--- src/rtl/dot_accumulator.sv ---
// Aligns an operand-side valid/last tag with a fixed-latency upstream psum and accumulates a dot product.
// Optional DOT_ACC_SAT_EN: unsigned saturating accumulation plus a res_sat output flag.
module dot_accumulator #(
   parameter int LAT   = 2,
   parameter int ACC_W = 40,
   parameter int CNT_W = 16
) (
   input  logic             clk,
   input  logic             reset,
   input  logic             op_valid,
   input  logic             op_last,
   output logic             in_ready,
   input  logic [31:0]      psum,
   output logic [ACC_W-1:0] res_data,
   output logic [CNT_W-1:0] res_count,
   output logic             res_valid,
`ifdef DOT_ACC_SAT_EN
   output logic             res_sat,
`endif
   input  logic             res_ready
);

   logic [LAT-1:0]   vld_q, vld_d;
   logic [LAT-1:0]   last_q, last_d;
   logic [ACC_W-1:0] acc_q, acc_d;
   logic [CNT_W-1:0] cnt_q, cnt_d;
   logic [ACC_W-1:0] res_data_q, res_data_d;
   logic [CNT_W-1:0] res_count_q, res_count_d;
   logic             res_valid_q, res_valid_d;
   logic             accept;
   logic [ACC_W-1:0] sum;
   logic             arrive;
   logic             arrive_last;
`ifdef DOT_ACC_SAT_EN
   logic [ACC_W:0]   sum_ext;
   logic             clamp;
   logic             sat_q, sat_d;
   logic             res_sat_q, res_sat_d;
`endif

   // A pending result or an in-flight last term blocks new terms, since upstream cannot stall.
   assign in_ready = !reset && !res_valid_q && !(|last_q);
   assign accept   = op_valid && in_ready;

   assign arrive      = vld_q[LAT-1];
   assign arrive_last = last_q[LAT-1];

`ifdef DOT_ACC_SAT_EN
   assign sum_ext = {1'b0, acc_q} + (ACC_W+1)'(psum);
   assign clamp   = sum_ext[ACC_W];
   assign sum     = clamp ? {ACC_W{1'b1}} : sum_ext[ACC_W-1:0];
`else
   assign sum     = acc_q + ACC_W'(psum);
`endif

   always_comb begin
      vld_d       = '0;
      last_d      = '0;
      acc_d       = acc_q;
      cnt_d       = cnt_q;
      res_data_d  = res_data_q;
      res_count_d = res_count_q;
      res_valid_d = res_valid_q;
`ifdef DOT_ACC_SAT_EN
      sat_d       = sat_q;
      res_sat_d   = res_sat_q;
`endif

      vld_d[0]  = accept;
      last_d[0] = accept && op_last;
      for (int i = 1; i < LAT; i++) begin
         vld_d[i]  = vld_q[i-1];
         last_d[i] = last_q[i-1];
      end

      if (res_valid_q && res_ready) begin
         res_valid_d = 1'b0;
      end

      if (arrive) begin
         if (arrive_last) begin
            res_data_d  = sum;
            res_count_d = cnt_q + CNT_W'(1);
            res_valid_d = 1'b1;
            acc_d       = '0;
            cnt_d       = '0;
`ifdef DOT_ACC_SAT_EN
            res_sat_d   = sat_q || clamp;
            sat_d       = 1'b0;
`endif
         end else begin
            acc_d = sum;
            cnt_d = cnt_q + CNT_W'(1);
`ifdef DOT_ACC_SAT_EN
            sat_d = sat_q || clamp;
`endif
         end
      end
   end

   always_ff @(posedge clk) begin
      if (reset) begin
         vld_q       <= '0;
         last_q      <= '0;
         acc_q       <= '0;
         cnt_q       <= '0;
         res_data_q  <= '0;
         res_count_q <= '0;
         res_valid_q <= 1'b0;
`ifdef DOT_ACC_SAT_EN
         sat_q       <= 1'b0;
         res_sat_q   <= 1'b0;
`endif
      end else begin
         vld_q       <= vld_d;
         last_q      <= last_d;
         acc_q       <= acc_d;
         cnt_q       <= cnt_d;
         res_data_q  <= res_data_d;
         res_count_q <= res_count_d;
         res_valid_q <= res_valid_d;
`ifdef DOT_ACC_SAT_EN
         sat_q       <= sat_d;
         res_sat_q   <= res_sat_d;
`endif
      end
   end

   assign res_data  = res_data_q;
   assign res_count = res_count_q;
   assign res_valid = res_valid_q;
`ifdef DOT_ACC_SAT_EN
   assign res_sat   = res_sat_q;
`endif

endmodule

--- config.mk ---
export PLATFORM = ihp-sg13g2
export DESIGN_NAME = dot_accumulator
export DESIGN_NICKNAME = d
export VERILOG_FILES = /design/src/rtl/dot_accumulator.sv
export SDC_FILE = /design/constraint.sdc
export NUM_CORES = 1
export LEC_CHECK = 0
export ABC_AREA = 1
export BUFFER_PORTS_ARGS = -buffer_cell sg13g2_buf_2
export CAP_MARGIN = 30
export CORE_MARGIN = 20
export CORE_UTILIZATION = 55
export DETAILED_ROUTE_END_ITERATION = 16
export PLACE_DENSITY = 0.87
export SYNTH_ARGS = -nofsm -noshare
export SYNTH_HDL_FRONTEND = slang
export SYNTH_SLANG_ARGS = --single-unit
--- constraint.sdc ---
create_clock -name clk -period 2.8 [get_ports clk]
set_input_delay 0.28 -clock clk [delete_from_list [all_inputs] [get_ports clk]]
set_output_delay 0.28 -clock clk [all_outputs]
set_load 0.005 [all_outputs]
--- ihp-sg13g2_excerpts/config.mk ---
# Some lines of ihp-sg13g2/config.mk
# The design's config.mk overrides what is set with ?=.
export DONT_USE_CELLS += \
sg13g2_lgcp_1 \
sg13g2_sighold \
sg13g2_slgcp_1 \
sg13g2_dfrbp_2
export IO_PLACER_V ?= Metal2
export IO_PLACER_H ?= Metal3
export CORE_MARGIN ?= 17.5
export PLACE_DENSITY ?= 0.65
export MIN_ROUTING_LAYER    ?= Metal2
export MAX_ROUTING_LAYER    ?= Metal5
--- ihp-sg13g2_excerpts/tech.lef ---
# Some lines of ihp-sg13g2/lef/sg13g2_tech.lef
LAYER Metal2
  TYPE ROUTING ;
  DIRECTION VERTICAL ;
  PITCH 0.48 ;
  WIDTH 0.20 ;
END Metal2
LAYER Metal3
  TYPE ROUTING ;
  DIRECTION HORIZONTAL ;
  PITCH 0.42 ;
  WIDTH 0.20 ;
END Metal3
LAYER Metal4
  TYPE ROUTING ;
  DIRECTION VERTICAL ;
  PITCH 0.48 ;
  WIDTH 0.20 ;
END Metal4
LAYER Metal5
  TYPE ROUTING ;
  DIRECTION HORIZONTAL ;
  PITCH 0.42 ;
  WIDTH 0.20 ;
END Metal5
# Some lines of ihp-sg13g2/lef/sg13g2_stdcell.lef
SITE CoreSite
  CLASS CORE ;
  SIZE 0.48 BY 3.78 ;
END CoreSite
--- ihp-sg13g2_excerpts/setRC.tcl ---
# Some lines of ihp-sg13g2/setRC.tcl
# kohm/um and pF/um, for estimates until the routed wires are extracted.
set_layer_rc -layer Metal2 -resistance 2.53519E-03 -capacitance 1.69121E-04
set_layer_rc -layer Metal3 -resistance 1.54329E-03 -capacitance 1.82832E-04
set_layer_rc -layer Metal4 -resistance 6.31424E-04 -capacitance 1.66454E-04
set_layer_rc -layer Metal5 -resistance 6.84051E-04 -capacitance 8.57431E-05
set_wire_rc -signal -resistance 2.07259E-03 -capacitance 1.73072E-04
set_wire_rc -clock -resistance 2.48603E-03 -capacitance 1.44812E-04
--- ihp-sg13g2_excerpts/cells.lib ---
/* Parts of the Liberty data used for synthesis and timing (excerpt, values as in the source). It
   holds, for a selection of cell families, the type with the most instances after synthesis. It
   also covers part of the worst setup path after synthesis. Delay tables are given for some arcs of
   that path, cut to the rows and columns near its slews and loads. The other tables are samples,
   cut to their first index points. Other cells, attributes and tables are omitted. */
/* ihp-sg13g2/lib/sg13g2_stdcell_typ_1p20V_25C.lib */
library (sg13g2_stdcell_typ_1p20V_25C) {
  delay_model : table_lookup;
  capacitive_load_unit (1,pf);
  leakage_power_unit : "1pW";
  time_unit : "1ns";
  voltage_unit : "1V";
  nom_temperature : 25;
  nom_voltage : 1.2;
  operating_conditions (sg13g2_stdcell_typ_1p20V_25C) {
    process : 1;
    temperature : 25;
    voltage : 1.2;
  }
  power_lut_template (POWER_7x7ds1) {
    variable_1 : input_transition_time;
    variable_2 : total_output_net_capacitance;
  }
  lu_table_template (TIMING_DELAY_7x7ds1) {
    variable_1 : input_net_transition;
    variable_2 : total_output_net_capacitance;
  }
  power_lut_template (passive_POWER_7x1ds1) {
    variable_1 : input_transition_time;
  }
  cell (sg13g2_a21oi_1) {
    area : 9.072;
    cell_leakage_power : 114.477;
    pin (Y) {
      direction : "output";
      function : "!((A1*A2)+B1)";
      max_capacitance : 0.3;
    }
    pin (A1) {
      direction : "input";
      capacitance : 0.00301392;
    }
    pin (A2) {
      direction : "input";
      capacitance : 0.00304949;
    }
    pin (B1) {
      direction : "input";
      capacitance : 0.00287829;
    }
  }
  cell (sg13g2_a21oi_2) {
    area : 14.5152;
    pin (Y) {
      direction : "output";
      function : "!((A1*A2)+B1)";
      max_capacitance : 0.6;
      timing () {
        related_pin : "A1";
        timing_sense : negative_unate;
        timing_type : combinational;
        cell_rise (TIMING_DELAY_7x7ds1) {
          index_1 ("0.0186, 0.0966, 0.174");
          index_2 ("0.001, 0.0468");
          values ( \
            "0.0426892, 0.17852", \
            "0.0672979, 0.210893", \
            "0.0802396, 0.238021" \
          );
        }
      }
    }
    pin (A1) {
      direction : "input";
      capacitance : 0.00581304;
    }
    pin (A2) {
      direction : "input";
      capacitance : 0.00608028;
    }
    pin (B1) {
      direction : "input";
      capacitance : 0.00564011;
    }
  }
  cell (sg13g2_dfrbpq_1) {
    area : 48.9888;
    cell_leakage_power : 510.516;
    pin (Q) {
      direction : "output";
      function : "IQ";
      max_capacitance : 0.3;
    }
    pin (CLK) {
      direction : "input";
      capacitance : 0.00276968;
      internal_power () {
        rise_power (passive_POWER_7x1ds1) {
          index_1 ("0.0186, 0.0966");
          values ( \
            "0.0110468, 0.0106605" \
          );
        }
      }
    }
    pin (D) {
      direction : "input";
      capacitance : 0.00141962;
    }
    pin (RESET_B) {
      direction : "input";
      capacitance : 0.00508666;
    }
    ff (IQ,IQN) {
      clear : "RESET_B'";
      clocked_on : "CLK";
      next_state : "D";
    }
  }
  cell (sg13g2_inv_1) {
    area : 5.4432;
    cell_leakage_power : 63.0032;
    pin (Y) {
      direction : "output";
      function : "!(A)";
      max_capacitance : 0.3;
    }
    pin (A) {
      direction : "input";
      capacitance : 0.00286745;
    }
  }
  cell (sg13g2_inv_4) {
    area : 10.8864;
    pin (Y) {
      direction : "output";
      function : "!(A)";
      max_capacitance : 1.2;
      timing () {
        related_pin : "A";
        timing_sense : negative_unate;
        timing_type : combinational;
        cell_rise (TIMING_DELAY_7x7ds1) {
          index_1 ("0.0186, 0.0966");
          index_2 ("0.001, 0.0936");
          values ( \
            "0.01671, 0.0844096", \
            "0.031066, 0.126824" \
          );
        }
      }
    }
    pin (A) {
      direction : "input";
      capacitance : 0.0112211;
    }
  }
  cell (sg13g2_nand2_1) {
    area : 7.2576;
    cell_leakage_power : 81.2456;
    pin (Y) {
      direction : "output";
      function : "!(A*B)";
      max_capacitance : 0.3;
      internal_power () {
        related_pin : "B";
        rise_power (POWER_7x7ds1) {
          index_1 ("0.0186, 0.0966");
          index_2 ("0.001, 0.0234");
          values ( \
            "0.00191815, 0.00206323", \
            "0.00176814, 0.00192937" \
          );
        }
      }
    }
    pin (A) {
      direction : "input";
      capacitance : 0.00288593;
    }
    pin (B) {
      direction : "input";
      capacitance : 0.00297812;
    }
  }
  cell (sg13g2_nand2_2) {
    area : 10.8864;
    pin (Y) {
      direction : "output";
      function : "!(A*B)";
      max_capacitance : 0.6;
      timing () {
        related_pin : "A";
        timing_sense : negative_unate;
        timing_type : combinational;
        cell_rise (TIMING_DELAY_7x7ds1) {
          index_1 ("0.0186, 0.0966");
          index_2 ("0.001, 0.0468, 0.078");
          values ( \
            "0.0204448, 0.0866931, 0.130066", \
            "0.0389719, 0.129352, 0.17423" \
          );
        }
        cell_fall (TIMING_DELAY_7x7ds1) {
          index_1 ("0.0186, 0.0966");
          index_2 ("0.001, 0.0468, 0.078");
          values ( \
            "0.027759, 0.128487, 0.194985", \
            "0.0486642, 0.169885, 0.237191" \
          );
        }
      }
      timing () {
        related_pin : "B";
        timing_sense : negative_unate;
        timing_type : combinational;
        cell_fall (TIMING_DELAY_7x7ds1) {
          index_1 ("0.0186, 0.0966, 0.174");
          index_2 ("0.001, 0.0468");
          values ( \
            "0.0335398, 0.133185", \
            "0.0573555, 0.170153", \
            "0.0707263, 0.201703" \
          );
        }
      }
    }
    pin (A) {
      direction : "input";
      capacitance : 0.00559162;
    }
    pin (B) {
      direction : "input";
      capacitance : 0.00571313;
    }
  }
  cell (sg13g2_nand2b_2) {
    area : 14.5152;
    pin (Y) {
      direction : "output";
      function : "!(!A_N*B)";
      max_capacitance : 0.6;
      timing () {
        related_pin : "B";
        timing_sense : negative_unate;
        timing_type : combinational;
        cell_rise (TIMING_DELAY_7x7ds1) {
          index_1 ("0.0966, 0.174");
          index_2 ("0.001, 0.0468, 0.078");
          values ( \
            "0.0386663, 0.129232, 0.174052", \
            "0.0476274, 0.162803, 0.213004" \
          );
        }
      }
    }
    pin (A_N) {
      direction : "input";
      capacitance : 0.00219968;
    }
    pin (B) {
      direction : "input";
      capacitance : 0.00561566;
    }
  }
  cell (sg13g2_nand3_1) {
    area : 9.072;
    pin (Y) {
      direction : "output";
      function : "!(A*B*C)";
      max_capacitance : 0.3;
      timing () {
        related_pin : "A";
        timing_sense : negative_unate;
        timing_type : combinational;
        cell_fall (TIMING_DELAY_7x7ds1) {
          index_1 ("0.0186, 0.0966, 0.174, 0.3294");
          index_2 ("0.001, 0.0234");
          values ( \
            "0.0439296, 0.180243", \
            "0.0694206, 0.217081", \
            "0.0856332, 0.252329", \
            "0.108146, 0.311207" \
          );
        }
      }
    }
    pin (A) {
      direction : "input";
      capacitance : 0.00287977;
    }
    pin (B) {
      direction : "input";
      capacitance : 0.00300949;
    }
    pin (C) {
      direction : "input";
      capacitance : 0.00297917;
    }
  }
  cell (sg13g2_nor2_1) {
    area : 7.2576;
    cell_leakage_power : 82.9235;
    pin (Y) {
      direction : "output";
      function : "!(A+B)";
      max_capacitance : 0.3;
    }
    pin (A) {
      direction : "input";
      capacitance : 0.00304068;
    }
    pin (B) {
      direction : "input";
      capacitance : 0.00291906;
    }
  }
}
Word level (Yosys, flattened, before mapping) --
Cells that the tools add are included.
Operators by class: add/sub/neg operators 2, muxes and demuxes 5, reductions and logical operators 10
Operators by type and width (count):
- adder 40 x 32 -> 40 bit | 1
- two-way mux 40 bit | 1
- adder 16 x 1 -> 16 bit (second input constant) | 1
- two-way mux 16 bit | 1
- logical AND 1 bit | 5
- zero test 1 bit | 3
- two-way mux 1 bit | 3
- AND reduction 2 bit | 1
- OR reduction 2 bit | 1
Word-level totals: register bits after elaboration 117, bits of input ports 37, output and inout port bits 58, word-level logic and storage cells 24

Depth between registers and ports, before layout --
depth in word-level cells 5, mapped depth 32, gate-level depth less buffers 32

Least setup slack after synthesis --
OpenSTA, ideal clock, no wires.
kind input port to flip-flop, start input port psum[0], end register acc_q[39], library setup time 0.120 ns, arrival time 1.944 ns, data required time 2.680 ns, setup slack 0.735 ns, stages on the path 28, buffers on the path 0, cells stage by stage nand2_2 > inv_4 > a21oi_2 > nand2_2 > nand3_1 > nand2_2 > nand3_1 > nand2b_2 > nand3_1 > nand2_2 > nand3_1 > nand2_2 > nand2_2 > nand2_2 > nand2_2 > nand2_2 > nand2_2 > nand2_2 > nand2_2 > nand2_2 > nand2_2 > nand2_2 > nand2_2 > a21oi_2 > nand3_1 > nand2b_2 > nand3_1 > a21oi_2
Between the ends: longest elaborated chain between the ends 2
Ends and longest elaborated chain:
- start, declared | RTL line 13 | input logic [31:0] psum,
- adder 40 x 32 -> 40 bit | RTL line 53 | assign sum = acc_q + ACC_W'(psum);
- two-way mux 40 bit | RTL line 81 | if (arrive_last) begin
- end signal, assigned | RTL line 105 | acc_q <= '0;
- end signal, assigned | RTL line 117 | acc_q <= acc_d;
- end, declared | RTL line 25 | logic [ACC_W-1:0] acc_q, acc_d;
Every way passes these cells. A chain may end at the register's enable or synchronous reset.

Worst setup path after layout --
start register acc_q[0], end register acc_q[39]
Between the ends: longest elaborated chain between the ends 2
Ends and longest elaborated chain (RTL line):
- adder 40 x 32 -> 40 bit | 53
- two-way mux 40 bit | 81
Every way passes these cells.

Use of the excerpt's cells after synthesis --
Cells by type:
- nand2_1 | count 166, area of all instances 1204.8 µm²
- a21oi_1 | count 130, area of all instances 1179.4 µm²
- dfrbpq_1 | count 117, area of all instances 5731.7 µm²
- inv_1 | count 106, area of all instances 577.0 µm²
- nor2_1 | count 71, area of all instances 515.3 µm²
- nand2_2 | count 28, area of all instances 304.8 µm²
- nand3_1 | count 15, area of all instances 136.1 µm²
- a21oi_2 | count 3, area of all instances 43.5 µm²
- nand2b_2 | count 2, area of all instances 29.0 µm²
- inv_4 | count 1, area of all instances 10.9 µm²
- types not in the excerpt (22) | count 228, area of all instances 2416.7 µm²
- all cells | count 867, area of all instances 12149.2 µm²

Slew, load and delay along the worst setup path after synthesis --
OpenSTA, ideal clock, no wires.
Launch: kind input port to flip-flop, arrival at the input port 0.2800 ns
Arc by arc:
- nand2_2 | arc B -> Y, edges rise -> fall, slew at the input 0.0000 ns, output load 0.0110 pF, cell delay 0.0490 ns
- inv_4 | arc A -> Y, edges fall -> rise, slew at the input 0.0531 ns, output load 0.0114 pF, cell delay 0.0321 ns
- a21oi_2 | arc A1 -> Y, edges rise -> fall, slew at the input 0.0255 ns, output load 0.0106 pF, cell delay 0.0592 ns
- nand2_2 | arc A -> Y, edges fall -> rise, slew at the input 0.0511 ns, output load 0.0058 pF, cell delay 0.0362 ns
- nand3_1 | arc A -> Y, edges rise -> fall, slew at the input 0.0301 ns, output load 0.0083 pF, cell delay 0.0929 ns
- nand2_2 | arc A -> Y, edges fall -> rise, slew at the input 0.0943 ns, output load 0.0055 pF, cell delay 0.0472 ns
- nand3_1 | arc A -> Y, edges rise -> fall, slew at the input 0.0364 ns, output load 0.0084 pF, cell delay 0.0954 ns
- nand2b_2 | arc B -> Y, edges fall -> rise, slew at the input 0.0968 ns, output load 0.0056 pF, cell delay 0.0478 ns
- nand3_1 | arc A -> Y, edges rise -> fall, slew at the input 0.0371 ns, output load 0.0080 pF, cell delay 0.0933 ns
- nand2_2 | arc A -> Y, edges fall -> rise, slew at the input 0.0954 ns, output load 0.0058 pF, cell delay 0.0482 ns
- nand3_1 | arc A -> Y, edges rise -> fall, slew at the input 0.0374 ns, output load 0.0055 pF, cell delay 0.0780 ns
- nand2_2 | arc A -> Y, edges fall -> rise, slew at the input 0.0724 ns, output load 0.0139 pF, cell delay 0.0566 ns
- (+4 left out)
- nand2_2 | arc A -> Y, edges rise -> fall, slew at the input 0.0419 ns, output load 0.0055 pF, cell delay 0.0445 ns
- nand2_2 | arc A -> Y, edges fall -> rise, slew at the input 0.0349 ns, output load 0.0137 pF, cell delay 0.0441 ns
- nand2_2 | arc A -> Y, edges rise -> fall, slew at the input 0.0473 ns, output load 0.0055 pF, cell delay 0.0461 ns
- nand2_2 | arc A -> Y, edges fall -> rise, slew at the input 0.0452 ns, output load 0.0139 pF, cell delay 0.0478 ns
- nand2_2 | arc A -> Y, edges rise -> fall, slew at the input 0.0495 ns, output load 0.0055 pF, cell delay 0.0467 ns
- nand2_2 | arc A -> Y, edges fall -> rise, slew at the input 0.0347 ns, output load 0.0109 pF, cell delay 0.0397 ns
- nand2_2 | arc A -> Y, edges rise -> fall, slew at the input 0.0467 ns, output load 0.0087 pF, cell delay 0.0535 ns
- a21oi_2 | arc A1 -> Y, edges fall -> rise, slew at the input 0.0438 ns, output load 0.0169 pF, cell delay 0.0986 ns
- nand3_1 | arc A -> Y, edges rise -> fall, slew at the input 0.1018 ns, output load 0.0113 pF, cell delay 0.1389 ns
- nand2b_2 | arc B -> Y, edges fall -> rise, slew at the input 0.1251 ns, output load 0.0058 pF, cell delay 0.0525 ns
- nand3_1 | arc A -> Y, edges rise -> fall, slew at the input 0.0419 ns, output load 0.0059 pF, cell delay 0.0819 ns
- a21oi_2 | arc A1 -> Y, edges fall -> rise, slew at the input 0.0759 ns, output load 0.0014 pF, cell delay 0.0620 ns
End of the path: arrival time 1.9442 ns, data required time 2.6796 ns, setup slack 0.7354 ns

==> reports/metrics.csv <==
stage;metric;value;unit
sta;drv_fanout;1;
drt;wirelength;23.3;mm
status;status;finished with violations;
final_layout;antennaDiodeCount;0;
drt;ant_nets;0;
synth;synth_cell_type_count;32;
synth;synth_warnings;1;
setup_path;critPathBufInv;1;
setup_path;path_max_fanout;5;
pwr;ir_worst_vdd;0.00595;V
global_route;grt_max_degree;17;
job;drv_cap;0;
sta;slew_headroom;82.0;%
final_layout;final_cell_mix;nand2_1, a21oi_1, inv_1, dfrbpq_1, tiehi;
clock_tree;clk_path_buf_depth;3;
synth;syn_inst;867;
pwr;p_per_area;319;nW/um2
synth;synth_compound_area_share;15.4;%
placed_design;hpwl;17.5;mm
synth;netlist_area;12100;um2
drt;vias;5982;
synth;synth-xor-area-share;6.09;%
sta;slew_violations;0;
floorplanning;core_area;21300;um2
sta;period_share;85.1;%
sta;clock.fmax;0.420;GHz
final_layout;layout.cells.non_filler;1150;
clock_tree;cts_hold_buf;0;
placed_design;globalplace.congestion;0.508;
drt;wire_per_inst;20.3;um
clock_tree;cts_sinks;117;
clock_tree;cts_setup_buffers;0;
clock_tree;clock_latency;0.37;ns
clock_tree;cts_resized;0;
hold_path;min_path_type;in2reg;
setup_path;critPathSlowestCell;dfrbpq_1;
global_route;antenna_found_initial;0;
clock_tree;htree_levels;5;
global_route;overflow;0;
setup_path;crit_path_frequent_cell;nand2_2;
final_layout;area_growth;26.8;%
clock_tree;cts_made_buffers;49;
floorplanning;tap_cells;0;
pwr;total_power;4.92;mW
global_route;grt_pass1_vias;6100;
floorplanning;fp.dieW;189;um
status;violations;fanout limit;
placed_design;placed_cell_area;13800;um2
floorplanning;fp.dieArea;35600;um2
sta;hold-worst-slack;0.0826;ns
setup_path;crit_path_end_kind;flop;
setup_path;max_stage_delay;0.21;ns
clock_tree;path_clk_slew;0.02;ns
sta;final-setup-viol-count;0;
floorplanning;io_pins;95;
final_layout;final_common_cell;nand2_1;
synth;muxShareOfSynthArea;0;%
final_layout;nets;1178;
floorplanning;start_util;57.0;%
floorplanning;die_h;189;um
final_layout;design_area;15400;um2
setup_path;crit_family;simple AND/OR/NAND/NOR gates;
setup_path;crit_arrival;2.62;ns
clock_tree;cts-root-buf;buf_8;
pwr;p_leak;469;nW
sta;tns;0;ns
synth;avgSynthCellArea;14.0;um2
drt;dr.first_iter.drc_count;326;
floorplanning;fp-row-count;38;
final_layout;drive_above_1_share;16.3;%
synth;ys_seq_area_share;47.2;%
placed_design;portBuffers;94;
sta;hold_violations;0;
setup_path;path_class;reg2reg;
drt;drtPass1Iterations;5;
sta;worst_pin_slew;0.451;ns
placed_design;dp.cells;1090;
clock_tree;cts_tree;built;
synth;ys_seq_elements;117;
global_route;grt_usage;8.90;%
drt;drcViolationCount;0;
setup_path;required;3.04;ns
sta;layout_min_cycle_time;2.38;ns
sta;clock_skew;0.00729;ns
global_route;grt_pass1_wl;37.4;mm
synth;synthSimpleGateAreaFrac;23.4;%
setup_path;cp-start-kind;flop;
synth;synth_comb_area_leader;simple AND/OR/NAND/NOR gates;
sta;rsz0062_at_grt;false;
drt;routed_via_density;5.20;
[metrics by stage]
step	worst slack, ns	utilization [%]
2_1_floorplan	0.735	-
3_5_place_dp	0.366	65.0
3_3_place_gp	0.497	65.0
6_report	0.418	72.3
4_1_cts	0.437	72.3
5_1_grt	0.141	72.3
[where the power goes]
group	internal [mW]	switching (mW)
clock network	1.70	0.664
logic	0.0913	0.151
registers	2.30	0.0118
[synth_stat cells]
cell type | number | area share [%]
nand2b_2 | 2 | 0.24
buf_1 | 30 | 1.8
nand3_1 | 15 | 1.1
nor2_1 | 71 | 4.2
inv_1 | 106 | 4.7
nor2b_1 | 10 | 0.75
or2_2 | 3 | 0.27
inv_4 | 1 | 0.090
a21o_1 | 3 | 0.31
buf_4 | 1 | 0.12
nand2b_1 | 32 | 2.4
a22oi_1 | 1 | 0.089
buf_8 | 5 | 0.97
nor3_1 | 1 | 0.075
nor3_2 | 1 | 0.13
inv_2 | 1 | 0.060
nor2_2 | 6 | 0.54
a21oi_2 | 3 | 0.36
nand2_1 | 166 | 9.9
nor4_1 | 1 | 0.090
xnor2_1 | 32 | 3.8
xor2_1 | 19 | 2.3
a21oi_1 | 130 | 9.7
dfrbpq_1 | 117 | 47
nand4_1 | 1 | 0.090
and2_1 | 7 | 0.52
tiehi | 1 | 0.060
or2_1 | 7 | 0.52
o21ai_1 | 64 | 4.8
dlygate4sd2_1 | 1 | 0.12
a221oi_1 | 1 | 0.12
nand2_2 | 28 | 2.5
[sequential cells by signal, indices dropped and copies added, names as in the netlist]
register   count
last_q         2
vld_q          2
res_count     16
cnt_q         16
acc_q         40
res_valid      1
res_data      40
[routing by layer]
| metal | wire length (um) | GRT usage, % | up-vias | part of all wire [%] |
|---|---|---|---|---|
| Metal5 | 14 | 0 | - | 0.060 |
| Metal4 | 698 | 0 | 2 | 3.0 |
| Metal3 | 9460 | 13.3 | 131 | 41 |
| Metal2 | 13100 | 23.5 | 2582 | 56 |
| Metal1 | - | - | 3267 | - |
[worst reg2reg max path, delay by kind of cell (launching register included)]
family	cells	stage delay (ns)
DFF	1	0.21
and+or+nand+nor	24	1.75
buffers and inverters	1	0.03
AOI/OAI and AO/OA	3	0.26
[cell families (layout without fill, tap and decap cells)]
logic type,count (synthesis),count (layout)
AOI/OAI and AO/OA,202,202
and+or+nand+nor,351,351
other,1,117
buffers and inverters,145,312
DFF,117,117
xor gates and xnor gates,51,51
[cell type report]
type                    instances  area [um2]
multi-input cells             604        5450
fillers                       979        5900
tie cells                     117         849
inverters                     108         595
repair buffers                144        1220
clock buffers                  49        1500
clock inverters                11        59.9
flip-flops and latches        117        5730
[worst paths after layout]
check                              start   endpoint  slack (ns)  cells after the start
worst max-delay path            acc_q[0]  acc_q[39]        0.42                     28
worst min-delay path             op_last  last_q[0]        0.08                      2
worst max register to register  acc_q[0]  acc_q[39]        0.42                     28
worst min register to register  vld_q[0]   vld_q[1]        0.26                      1
No activity file was read; power rests on OpenSTA's default activity.
